### src/rtl/mem_bus_arbiter_pkg.sv
// Shared types and constants for the memory bus arbiter slice.
// The bus command encoding is common to every memory-side client.
package mem_bus_arbiter_pkg;

  localparam int TAG_BITS    = 4;
  localparam int NUM_TAGS    = 2 ** TAG_BITS;
  localparam int STARVE_BITS = 3;
  localparam logic [STARVE_BITS-1:0] STARVE_LIMIT = 3'd4;
  localparam logic [STARVE_BITS-1:0] STARVE_MAX   = 3'd7;

  typedef enum logic [1:0] {
    BUS_NONE  = 2'h0,
    BUS_LOAD  = 2'h1,
    BUS_STORE = 2'h2
  } BUS_COMMAND;

  typedef enum logic {
    OWNER_DCACHE = 1'b0,
    OWNER_ICACHE = 1'b1
  } MEM_OWNER;

endpackage

### src/rtl/mem_bus_arbiter_tag_table.sv
// Per-tag ownership record for outstanding loads: one set port, one lookup/clear port.
// A set and a clear on the same tag in one cycle leave the entry set with the new owner.
module mem_tag_owner_table
  import mem_bus_arbiter_pkg::*;
(
  input  logic                clock,
  input  logic                reset,
  input  logic                set_en,
  input  logic [TAG_BITS-1:0] set_tag,
  input  MEM_OWNER            set_owner,
  input  logic                clear_en,
  input  logic [TAG_BITS-1:0] lookup_tag,
  output logic                lookup_valid,
  output MEM_OWNER            lookup_owner
);

  logic [NUM_TAGS-1:0] own_valid_r;
  logic [NUM_TAGS-1:0] own_icache_r;

  assign lookup_valid = own_valid_r[lookup_tag];
  assign lookup_owner = own_icache_r[lookup_tag] ? OWNER_ICACHE : OWNER_DCACHE;

  // Entry update: set has priority over clear on the same tag.
  always_ff @(posedge clock or negedge reset) begin
    if (!reset) begin
      own_valid_r  <= '0;
      own_icache_r <= '0;
    end else begin
      for (int i = 0; i < NUM_TAGS; i++) begin
        if (set_en && (set_tag == TAG_BITS'(i))) begin
          own_valid_r[i]  <= 1'b1;
          own_icache_r[i] <= (set_owner == OWNER_ICACHE);
        end else if (clear_en && (lookup_tag == TAG_BITS'(i))) begin
          own_valid_r[i]  <= 1'b0;
        end
      end
    end
  end

endmodule

### src/rtl/mem_bus_arbiter.sv
// Shares the memory bus between icache and dcache, with sticky grant on back-pressure,
// icache anti-starvation, and tag-based routing of returning load data.
module mem_bus_arbiter
  import mem_bus_arbiter_pkg::*;
(
  input  logic                clock,
  input  logic                reset,
  input  BUS_COMMAND          dcache_command,
  input  logic [63:0]         dcache_addr,
  input  logic [63:0]         dcache_data,
  input  BUS_COMMAND          icache_command,
  input  logic [63:0]         icache_addr,
  output BUS_COMMAND          proc2mem_command,
  output logic [63:0]         proc2mem_addr,
  output logic [63:0]         proc2mem_data,
  input  logic [TAG_BITS-1:0] mem2proc_response,
  input  logic [63:0]         mem2proc_data,
  input  logic [TAG_BITS-1:0] mem2proc_tag,
  output logic [TAG_BITS-1:0] dcache_response,
  output logic [TAG_BITS-1:0] icache_response,
  output logic [TAG_BITS-1:0] dcache_tag,
  output logic [TAG_BITS-1:0] icache_tag,
  output logic [63:0]         dcache_rdata,
  output logic [63:0]         icache_rdata,
  output logic                grant_icache,
  output logic                orphan_tag
);

  logic                   dcache_req_s;
  logic                   icache_req_s;
  logic                   held_req_s;
  logic                   grant_valid_s;
  MEM_OWNER               grant_owner_s;
  logic                   accept_s;
  logic                   ret_nz_s;
  logic                   lookup_valid_s;
  MEM_OWNER               lookup_owner_s;
  logic                   hold_valid_r;
  MEM_OWNER               hold_owner_r;
  logic [STARVE_BITS-1:0] starve_cnt_r;

  assign dcache_req_s = (dcache_command != BUS_NONE);
  assign icache_req_s = (icache_command != BUS_NONE);
  assign held_req_s   = (hold_owner_r == OWNER_ICACHE) ? icache_req_s : dcache_req_s;
  assign accept_s     = grant_valid_s && (mem2proc_response != {TAG_BITS{1'b0}});
  assign ret_nz_s     = (mem2proc_tag != {TAG_BITS{1'b0}});
  assign dcache_rdata = mem2proc_data;
  assign icache_rdata = mem2proc_data;

  // Grant selection: held owner first, then sole requester, then starvation-aware tie-break.
  always_comb begin
    grant_valid_s = 1'b0;
    grant_owner_s = OWNER_DCACHE;
    if (hold_valid_r && held_req_s) begin
      grant_valid_s = 1'b1;
      grant_owner_s = hold_owner_r;
    end else if (dcache_req_s && icache_req_s) begin
      grant_valid_s = 1'b1;
      grant_owner_s = (starve_cnt_r >= STARVE_LIMIT) ? OWNER_ICACHE : OWNER_DCACHE;
    end else if (icache_req_s) begin
      grant_valid_s = 1'b1;
      grant_owner_s = OWNER_ICACHE;
    end else if (dcache_req_s) begin
      grant_valid_s = 1'b1;
      grant_owner_s = OWNER_DCACHE;
    end else begin
      grant_valid_s = 1'b0;
      grant_owner_s = OWNER_DCACHE;
    end
  end

  // Bus mux and acceptance-tag steering toward the granted requester.
  always_comb begin
    proc2mem_command = BUS_NONE;
    proc2mem_addr    = 64'h0;
    proc2mem_data    = 64'h0;
    dcache_response  = {TAG_BITS{1'b0}};
    icache_response  = {TAG_BITS{1'b0}};
    grant_icache     = 1'b0;
    if (grant_valid_s && (grant_owner_s == OWNER_ICACHE)) begin
      proc2mem_command = icache_command;
      proc2mem_addr    = icache_addr;
      icache_response  = mem2proc_response;
      grant_icache     = 1'b1;
    end else if (grant_valid_s) begin
      proc2mem_command = dcache_command;
      proc2mem_addr    = dcache_addr;
      proc2mem_data    = dcache_data;
      dcache_response  = mem2proc_response;
    end else begin
      proc2mem_command = BUS_NONE;
    end
  end

  // Return routing: the owner recorded before this cycle's update decides the destination.
  always_comb begin
    dcache_tag = {TAG_BITS{1'b0}};
    icache_tag = {TAG_BITS{1'b0}};
    orphan_tag = 1'b0;
    if (ret_nz_s && lookup_valid_s) begin
      if (lookup_owner_s == OWNER_ICACHE) begin
        icache_tag = mem2proc_tag;
      end else begin
        dcache_tag = mem2proc_tag;
      end
    end else if (ret_nz_s) begin
      orphan_tag = 1'b1;
    end else begin
      orphan_tag = 1'b0;
    end
  end

  // Sticky grant on rejection and saturating icache starvation counter.
  always_ff @(posedge clock or negedge reset) begin
    if (!reset) begin
      hold_valid_r <= 1'b0;
      hold_owner_r <= OWNER_DCACHE;
      starve_cnt_r <= 3'd0;
    end else begin
      if (accept_s || !grant_valid_s) begin
        hold_valid_r <= 1'b0;
      end else begin
        hold_valid_r <= 1'b1;
        hold_owner_r <= grant_owner_s;
      end
      if (!icache_req_s || (accept_s && (grant_owner_s == OWNER_ICACHE))) begin
        starve_cnt_r <= 3'd0;
      end else if (starve_cnt_r != STARVE_MAX) begin
        starve_cnt_r <= starve_cnt_r + 3'd1;
      end else begin
        starve_cnt_r <= starve_cnt_r;
      end
    end
  end

  mem_tag_owner_table u_owner_table (
    .clock        (clock),
    .reset        (reset),
    .set_en       (accept_s && (proc2mem_command == BUS_LOAD)),
    .set_tag      (mem2proc_response),
    .set_owner    (grant_owner_s),
    .clear_en     (ret_nz_s && lookup_valid_s),
    .lookup_tag   (mem2proc_tag),
    .lookup_valid (lookup_valid_s),
    .lookup_owner (lookup_owner_s)
  );

endmodule

### config.mk
export PLATFORM = ihp-sg13g2
export DESIGN_NAME = mem_bus_arbiter
export DESIGN_NICKNAME = d
export VERILOG_FILES = /design/src/rtl/mem_bus_arbiter_pkg.sv /design/src/rtl/mem_bus_arbiter_tag_table.sv /design/src/rtl/mem_bus_arbiter.sv
export SDC_FILE = /design/constraint.sdc
export NUM_CORES = 1
export LEC_CHECK = 0
export ABC_CLOCK_PERIOD_IN_PS = 2300
export BUFFER_PORTS_ARGS = -buffer_cell sg13g2_buf_2
export CAP_MARGIN = 0
export CORE_MARGIN = 25
export CORE_UTILIZATION = 30
export CTS_CLUSTER_DIAMETER = 80
export DETAILED_ROUTE_END_ITERATION = 12
export GPL_ROUTABILITY_DRIVEN = 0
export PLACE_DENSITY = 0.79
export SLEW_MARGIN = 20
export SYNTH_ARGS = -nofsm -noshare
export SYNTH_HDL_FRONTEND = slang
export SYNTH_HIERARCHICAL = 1
export SYNTH_SLANG_ARGS = --single-unit
### constraint.sdc
create_clock -name clock -period 2.3 [get_ports clock]
set_input_delay 0 -clock clock [delete_from_list [all_inputs] [get_ports clock]]
set_output_delay 0 -clock clock [all_outputs]
set_load 0.01 [all_outputs]
* After elaboration in Yosys (flattened, before gate mapping)
Index checks and enable logic that the tools add are counted.
W data, S select, Z words.
** Cells by class
- Mux-type cells :: 65
- Reduce and logical (&&, ||, !) cells :: 66
- $add $sub $neg :: 1
- Equality and inequality tests :: 32
- $lt $le $gt $ge :: 2
** Operator list (count)
- $mux W64 :: 4
- $eq A4 B4 Y1 const B :: 16
- $mux W1 :: 48
- $logic_and A1 B1 Y1 :: 39
- $reduce_bool A2 Y1 :: 19
- $eq A4 B3 Y1 const B :: 8
- $mux W4 :: 7
- $eq A4 B2 Y1 const B :: 4
- $bmux W1 S4 :: 2
- $eq A4 B1 Y1 const B :: 2
- $logic_not A4 Y1 :: 2
- $reduce_bool A4 Y1 :: 2
- $mux W3 :: 2
- $lt A4 B5 Y1 const B :: 1
- $mux W2 :: 2
- $add A3 B1 Y3 const B :: 1
- $ge A3 B3 Y1 const B :: 1
- $ne A3 B3 Y1 const B :: 1
- $eq A2 B1 Y1 const B :: 1
- $logic_not A1 Y1 :: 2
- $logic_or A1 B1 Y1 :: 2
** Storage, ports and cells
- Logic and storage cells :: 201
- Register bits :: 37
- Output and inout bits :: 276
- Input port bits :: 270

* Depth between registers and ports, before layout
Gate-level depths: netlist of run 1.
- Depth in word-level cells :: 11
- Depth in mapped cells :: 9
- Gate-level depth less buffers :: 7

* Cells and area by module
Netlist of run 1, hierarchy kept.
** Modules (own cells, without submodules)
- mem_bus_arbiter :: cells each 466, seq. area each 244.9 um^2, area an instance 4254.7 um^2, instances 1
- mem_tag_owner_table :: cells each 134, seq. area each 1567.6 um^2, area an instance 3031.8 um^2, instances 1

* Worst setup path before layout of run 1
OpenSTA, ideal clock, no wires.
- Path kind :: register to register
- Start point :: reg hold_valid_r
- End point :: reg u_owner_table.own_icache_r[10]
- Buffers on the path :: 0
- Period minus slack after synthesis :: 1387 ps
- Data arrival time :: 1264 ps
- Stages on the path, launching flop included :: 7
- Library setup time :: 123 ps
- Path slack :: 913 ps
- Data required time :: 2177 ps
- Cells stage by stage :: dfrbpq_1 > mux2_2 > and2_1 > nor4_1 > nand3b_1 > nor2_1 > mux2_1
** On the way
- Longest elaborated chain between the ends :: 7
- Elaborated cells between the ends (all ways) :: 10
- Classes of those cells :: 1 x eq/ne; 4 x mux; 5 x reduce/logical
** RTL lines
- start, declared :: RTL line mem_bus_arbiter.sv:38 : logic hold_valid_r;
- start signal, assigned :: RTL line mem_bus_arbiter.sv:116 : hold_valid_r <= 1'b0;
- start signal, assigned :: RTL line mem_bus_arbiter.sv:121 : hold_valid_r <= 1'b0;
- start signal, assigned :: RTL line mem_bus_arbiter.sv:123 : hold_valid_r <= 1'b1;
- $logic_and A1 B1 Y1 (*) :: RTL line mem_bus_arbiter.sv:54 : if (hold_valid_r && held_req_s) begin
- $mux W1 :: RTL line mem_bus_arbiter.sv:54
- $mux W2 / $logic_and A1 B1 Y1 (equally long branches) :: RTL line mem_bus_arbiter.sv:85, mem_bus_arbiter.sv:80
- $mux W2 :: RTL line mem_bus_arbiter.sv:80 : if (grant_valid_s && (grant_owner_s == OWNER_ICACHE)) begin
- $eq A2 B1 Y1 :: RTL line mem_bus_arbiter.sv:139 : .set_en (accept_s && (proc2mem_command == BUS_LOAD)),
- $logic_and A1 B1 Y1 :: RTL line mem_bus_arbiter.sv:139
- $logic_and A1 B1 Y1 :: RTL line mem_bus_arbiter_tag_table.sv:30 : if (set_en && (set_tag == TAG_BITS'(i))) begin
- end signal, assigned by index :: RTL line mem_bus_arbiter_tag_table.sv:32 : own_icache_r[i] <= (set_owner == OWNER_ICACHE);
- end, declared :: RTL line mem_bus_arbiter_tag_table.sv:18 : logic [NUM_TAGS-1:0] own_icache_r;
Every way passes the cells marked *; elsewhere a longest branch is shown, timed or not.
A chain may end at the register's enable or synchronous reset.

* Worst setup path in the final report of run 1
- Start point :: reg hold_valid_r
- End point :: reg u_owner_table.own_icache_r[15]
The elaborated chain is that of the path after synthesis.

==> results of run 1 <==
## cell usage after synthesis
master | count | area, um^2
or3_2 | 4 | 58.06
nor3_1 | 2 | 18.14
a21oi_2 | 1 | 14.52
nand3b_1 | 5 | 63.50
buf_1 | 129 | 936.2
nor2b_1 | 5 | 45.36
buf_2 | 6 | 54.43
or2_1 | 2 | 18.14
nor2_2 | 1 | 10.89
nor4_1 | 3 | 32.66
nand2_1 | 70 | 508.0
dfrbpq_1 | 37 | 1813
a21o_1 | 4 | 50.80
nor3_2 | 4 | 65.32
nand2_2 | 1 | 10.89
or2_2 | 1 | 10.89
inv_1 | 69 | 375.6
o21ai_1 | 79 | 716.7
nor4_2 | 1 | 21.77
mux2_1 | 16 | 290.3
a22oi_1 | 4 | 43.39
buf_8 | 9 | 212.3
buf_16 | 10 | 453.6
nand2b_1 | 18 | 163.3
mux2_2 | 1 | 19.96
and2_1 | 82 | 743.9
a21oi_1 | 6 | 54.43
nor2_1 | 16 | 116.1
nand2b_2 | 1 | 14.52
mux4_1 | 8 | 304.8
nand3_1 | 5 | 45.36
## through the flow
stage	hold WS, ns	utilization, %	setup slack (ns)	instance area [um^2]
floorplan	0.06692	-	0.9132	7287
global placement	0.00005596	39.26	0.7156	9203
detailed placement	0.00005596	39.26	0.6670	9203
finish	0.00001107	40.23	0.6182	9431
CTS	0.00005596	40.23	0.6497	9431
global route	0.0001051	40.23	0.5004	9431
## cell type report
cell class | count | area [um^2] | area share (%)
timing repair buffer | 403 | 3573 | 37.88
multi-input combinational | 340 | 3442 | 36.49
sequential | 37 | 1813 | 19.22
inverter | 69 | 375.6 | 3.982
clock buffer | 9 | 212.3 | 2.251
clock inverter | 3 | 16.33 | 0.1731
## critical path: stages, from the launching register on
cell	delay, ns
dfrbpq_1	0.18
mux2_2	0.22
and2_1	0.10
nor4_1	0.36
nand3_1	0.35
nor2_1	0.16
mux2_1	0.19
## worst paths after layout
check	slack, ns	end	cells past startpoint
worst min-delay path	0.00001	dcache_rdata[34]	0
worst min register to register	0.29	hold_owner_r$_DFFE_PN0N_	2
max in group asynchronous	1.56	u_owner_table/own_icache_r[4]$_DFFE_PN0P_	4
min in group asynchronous	0.08	u_owner_table/own_valid_r[8]$_DFFE_PN0P_	1
worst max-delay path	0.62	u_owner_table/own_icache_r[15]$_DFFE_PN0P_	6
worst max register to register	0.62	u_owner_table/own_icache_r[15]$_DFFE_PN0P_	6
## registers in the layout, summed over array words and instances, names as in the netlist
signal and cells:
hold_owner_r 1, hold_valid_r 1, starve_cnt_r 3, u_owner_table/own_icache_r 16, u_owner_table/own_valid_r 16
## cells by family after synthesis
kind of cell | share of synthesized area, %
buffers and inverters | 27.89
AND/OR/NAND/NOR | 26.72
AO/OA/AOI/OAI | 12.07
flip-flops | 24.88
multiplexers | 8.441
## where the power goes
| group | total (mW) | internal [mW] | switching (mW) |
|---|---|---|---|
| sequential | 1.25 | 1.16 | 0.0904 |
| clock | 0.467 | 0.291 | 0.175 |
| combinational | 1.19 | 0.576 | 0.619 |
| total | 2.91 | 2.02 | 0.884 |
## metal layers
metal   wire length (um)  GRT usage (%)  up-vias  share of wire (%)
Metal5               134         0.1572        -               0.47
Metal4               355         0.1983        6                1.2
Metal3             14700          16.33       74                 52
Metal2             13220          17.29     2110                 47
Metal1                 -              -     2320                  -
==> impl_metrics.env, run 1 <==
export IMPL_clock_skew_ns=0.003839
export IMPL_outcome="finished, final reports clean"
export IMPL_drv_fanout=0
export IMPL_coreArea_mm2=0.02344
export IMPL_wl_per_cell_um=32.99
export IMPL_fp_dieArea_mm2=0.04237
export IMPL_die_width_um=205.9
export IMPL_rr_startpoint="hold_valid_r$_DFF_PN0_"
export IMPL_ys_warnings_count=4
export IMPL_initial_core_util_pct=31.08
export IMPL_fp_dieH_um=205.9
export IMPL_grt_pass1_wl_mm=38.93
export IMPL_num_antenna_cells=0
export IMPL_cts_root_buf="buf_8"
export IMPL_end_kind="register"
export IMPL_synthDistinctLibCells=31
export IMPL_dp_hpwl_mm=25.52
export IMPL_clk_pin_slew_ns=0.03
export IMPL_rsz0062_at_grt="no"
export IMPL_path_max_fanout=8
export IMPL_tightest_slew_ns=0.4020
export IMPL_relSlewSlack_pct=83.97
export IMPL_maxCapViolCount=0
export IMPL_portBuffers=353
export IMPL_postCtsSetupRepairBufs=0
export IMPL_fmax_mhz=594.6
export IMPL_postRouteAntennaNets=0
export IMPL_layout_drive_gt1_share_pct=44.25
export IMPL_cp_start_kind="register"
export IMPL_rows=40
export IMPL_worstHoldStart="mem2proc_data[34]"
export IMPL_cts_resized=0
export IMPL_ys_seq_area_share_pct=24.88
export IMPL_setup_tns_ns=0
export IMPL_min_period_over_period_pct=73.12
export IMPL_leakage_nw=943.3
export IMPL_first_pass_iters=5
export IMPL_fin_cells=861
export IMPL_p_per_area_mw_per_mm2=308.3
export IMPL_cts_hold_buf=0
export IMPL_drt_iter0_drc=190
export IMPL_irDropWorstVdd_uv=3580
export IMPL_cts_tree="done"
export IMPL_slew_violations=0
export IMPL_grt_max_degree=9
export IMPL_critPathArrivalTime_ns=1.73
export IMPL_numCtsBuffers=9
export IMPL_num_vias=4510
export IMPL_crit_required_ns=2.35
export IMPL_grt_pass1_vias=4848
export IMPL_fill_cells=1486
export IMPL_htree_num_levels=3
export IMPL_num_tap_cells=0
export IMPL_min_period_ns=1.682
export IMPL_ios=546
export IMPL_syn_inst=600
export IMPL_yosys_register_bits=37
export IMPL_syn_num_nets=870
export IMPL_final_cell_mix="buf_2 (357), and2_1 (82), o21ai_1 (79), inv_1 (72), nand2_1 (70)"
export IMPL_routed_via_density=5.238
export IMPL_hold_violations=0
export IMPL_grt_antenna_before_repair=0
export IMPL_layout_commonest_cell="buf_2"
export IMPL_clock_latency_ns=0.17
export IMPL_grt_ovfl_total=0
export IMPL_cts_path_max_buffers=2
export IMPL_track_usage_pct=8.495
export IMPL_setup_viol_count_final=0
export IMPL_syn_avg_cell_area_um2=12.14
export IMPL_worstSetupStartpoint="hold_valid_r$_DFF_PN0_"
export IMPL_path_class="reg -> reg"
export IMPL_dpl_cell_count=849
export IMPL_drc=0
export IMPL_area_growth_pct=29.43
export IMPL_nets=1130
export IMPL_hold_class="in -> out"
export IMPL_fin_total_pwr_mw=2.907
export IMPL_cts_sinks=37
export IMPL_routed_wl_mm=28.41
export IMPL_synth_area_mm2=0.007287
Power figures use the tool's default switching activity.
==> inputs of run 2 (changes only) <==
- ABC_CLOCK_PERIOD_IN_PS: 2300 -> 1600
- clock period: 2.3 -> 1.6 ns (I/O delays scaled with it)
==> impl_metrics.env, run 2 (synthesis results as in run 1) <==
export IMPL_maxCapViolCount=0
export IMPL_cts_root_buf="buf_8"
export IMPL_clock_skew_ns=0.002139
export IMPL_area_growth_pct=31.08
export IMPL_portBuffers=353
export IMPL_holdPathStages=0
export IMPL_layout_drive_gt1_share_pct=44.04
export IMPL_hold_violations=0
export IMPL_min_period_ns=1.485
export IMPL_cp_start_kind="register"
export IMPL_fp_dieH_um=205.9
export IMPL_num_antenna_cells=0
export IMPL_ios=546
export IMPL_leakage_nw=926.1
export IMPL_rows=40
export IMPL_dr_wl_metal3_mm=15.16
export IMPL_dp_hpwl_mm=25.88
export IMPL_drv_fanout=0
export IMPL_grt_ovfl_total=0
export IMPL_slew_violations=0
export IMPL_irDropWorstVdd_uv=4800
export IMPL_first_pass_iters=4
export IMPL_critPathArrivalTime_ns=1.54
export IMPL_grt_pass1_vias=4952
export IMPL_cts_tree="done"
export IMPL_grt_antenna_before_repair=0
export IMPL_die_width_um=205.9
export IMPL_path_max_fanout=8
export IMPL_drt_iter0_drc=261
export IMPL_fill_cells=1531
export IMPL_numCtsBuffers=9
export IMPL_setup_ws_ns=0.1147
export IMPL_cts_sinks=37
export IMPL_htree_num_levels=3
export IMPL_end_kind="register"
export IMPL_path_class="reg -> reg"
export IMPL_wl_metal2_mm=13.28
export IMPL_grt_max_degree=9
export IMPL_postRouteAntennaNets=0
export IMPL_crit_required_ns=1.65
export IMPL_num_tap_cells=0
export IMPL_tightest_slew_ns=0.2509
export IMPL_min_period_over_period_pct=92.83
export IMPL_layout_commonest_cell="buf_2"
export IMPL_relSlewSlack_pct=89.99
export IMPL_r2r_cells=7
export IMPL_setup_tns_ns=0
export IMPL_final_cell_mix="buf_2 (357), and2_1 (82), o21ai_1 (79), inv_1 (72), nand2_1 (70)"
export IMPL_routed_via_density=5.372
export IMPL_wl_per_cell_um=33.29
export IMPL_clk_pin_slew_ns=0.03
export IMPL_fp_dieArea_mm2=0.04237
export IMPL_setup_viol_count_final=0
export IMPL_grt_pass1_wl_mm=39.69
export IMPL_outcome="finished, final reports clean"
export IMPL_hold_class="in -> out"
export IMPL_drc=0
export IMPL_clock_latency_ns=0.17
export IMPL_detailedPlace_worstSlack_ns=0.09613
export IMPL_largestRegisters="u_owner_table/own_icache_r: 16 flops, u_owner_table/own_valid_r: 16 flops, starve_cnt_r: 3 flops"
export IMPL_rsz0062_at_grt="no"
export IMPL_fmax_mhz=673.3
export IMPL_dr_wl_metal4_um=589
export IMPL_coreArea_mm2=0.02344
export IMPL_routed_wl_mm=29.03
export IMPL_track_usage_pct=8.688
export IMPL_cts_path_max_buffers=2
export IMPL_nets=1141
export IMPL_num_vias=4684
export IMPL_initial_core_util_pct=31.08
export IMPL_p_per_area_mw_per_mm2=441.2
## run 2: changes by cell type in the layout (fill, tap and decap cells not counted)
cell   change
buf_1      +8
buf_8      +2
buf_4      +1
## run 2: final timing paths
kind	startpoint	to	slack, ns
hold reg to reg	hold_owner_r$_DFFE_PN0N_	hold_owner_r$_DFFE_PN0N_	0.28
hold / removal	mem2proc_data[34]	dcache_rdata[34]	0.00001
setup / recovery	hold_valid_r$_DFF_PN0_	u_owner_table/own_icache_r[9]$_DFFE_PN0P_	0.11
max in group asynchronous	reset	u_owner_table/own_icache_r[1]$_DFFE_PN0P_	1.02
min in group asynchronous	reset	u_owner_table/own_icache_r[9]$_DFFE_PN0P_	0.06
setup reg to reg	hold_valid_r$_DFF_PN0_	u_owner_table/own_icache_r[9]$_DFFE_PN0P_	0.11
## run 2: critical path: stages, from the launching register on
cell and delay (ns):
dfrbpq_1 0.17, mux2_2 0.22, and2_1 0.10, nor4_1 0.14, buf_1 0.15, nand3b_1 0.22
nor2_1 0.17, mux2_1 0.19
## run 2: layout make-up
| cell class | count | area (um^2) | share of cell area (%) |
|---|---|---|---|
| Clock buffer | 9 | 212.3 | 2.223 |
| Multi-Input combinational cell | 340 | 3442 | 36.04 |
| Inverter | 69 | 375.6 | 3.932 |
| Clock inverter | 3 | 16.33 | 0.1710 |
| Timing Repair Buffer | 414 | 3692 | 38.66 |
| Sequential cell | 37 | 1813 | 18.98 |
## run 2: routing by layer
metal	global-route usage [%]	vias to the layer above	share of wire [%]
Metal1	-	2344	-
Metal2	18.17	2246	46
Metal3	16.63	92	52
Metal4	0.02087	2	2.0
Metal5	0	-	0
## run 2: timing repair
action | in CTS | in global routing
gates resized for setup | 0 | 0
setup buffers | 0 | 1
hold buffers | 0 | 0
endpoints found under the setup margin | 0 | 4
## run 2: power breakdown
part           total, mW  internal [mW]  switching, mW
logic               1.76          0.848          0.909
clock network      0.675          0.418          0.256
registers           1.78           1.66          0.120
## run 2: per-stage QoR
step                      util (%)  hold slack, ns  area [um^2]  instances  power, mW
after floorplan                  -         0.06692         7287        600      2.944
after global placement       39.71      0.00005596         9308        859      3.514
after detailed placement     39.71      0.00005596         9308        859      3.540
after CTS                    40.68      0.00005596         9536        871      4.222
after global routing         40.74       0.0001051         9551        872      4.435
final                        40.74      0.00001107         9551        872      4.214
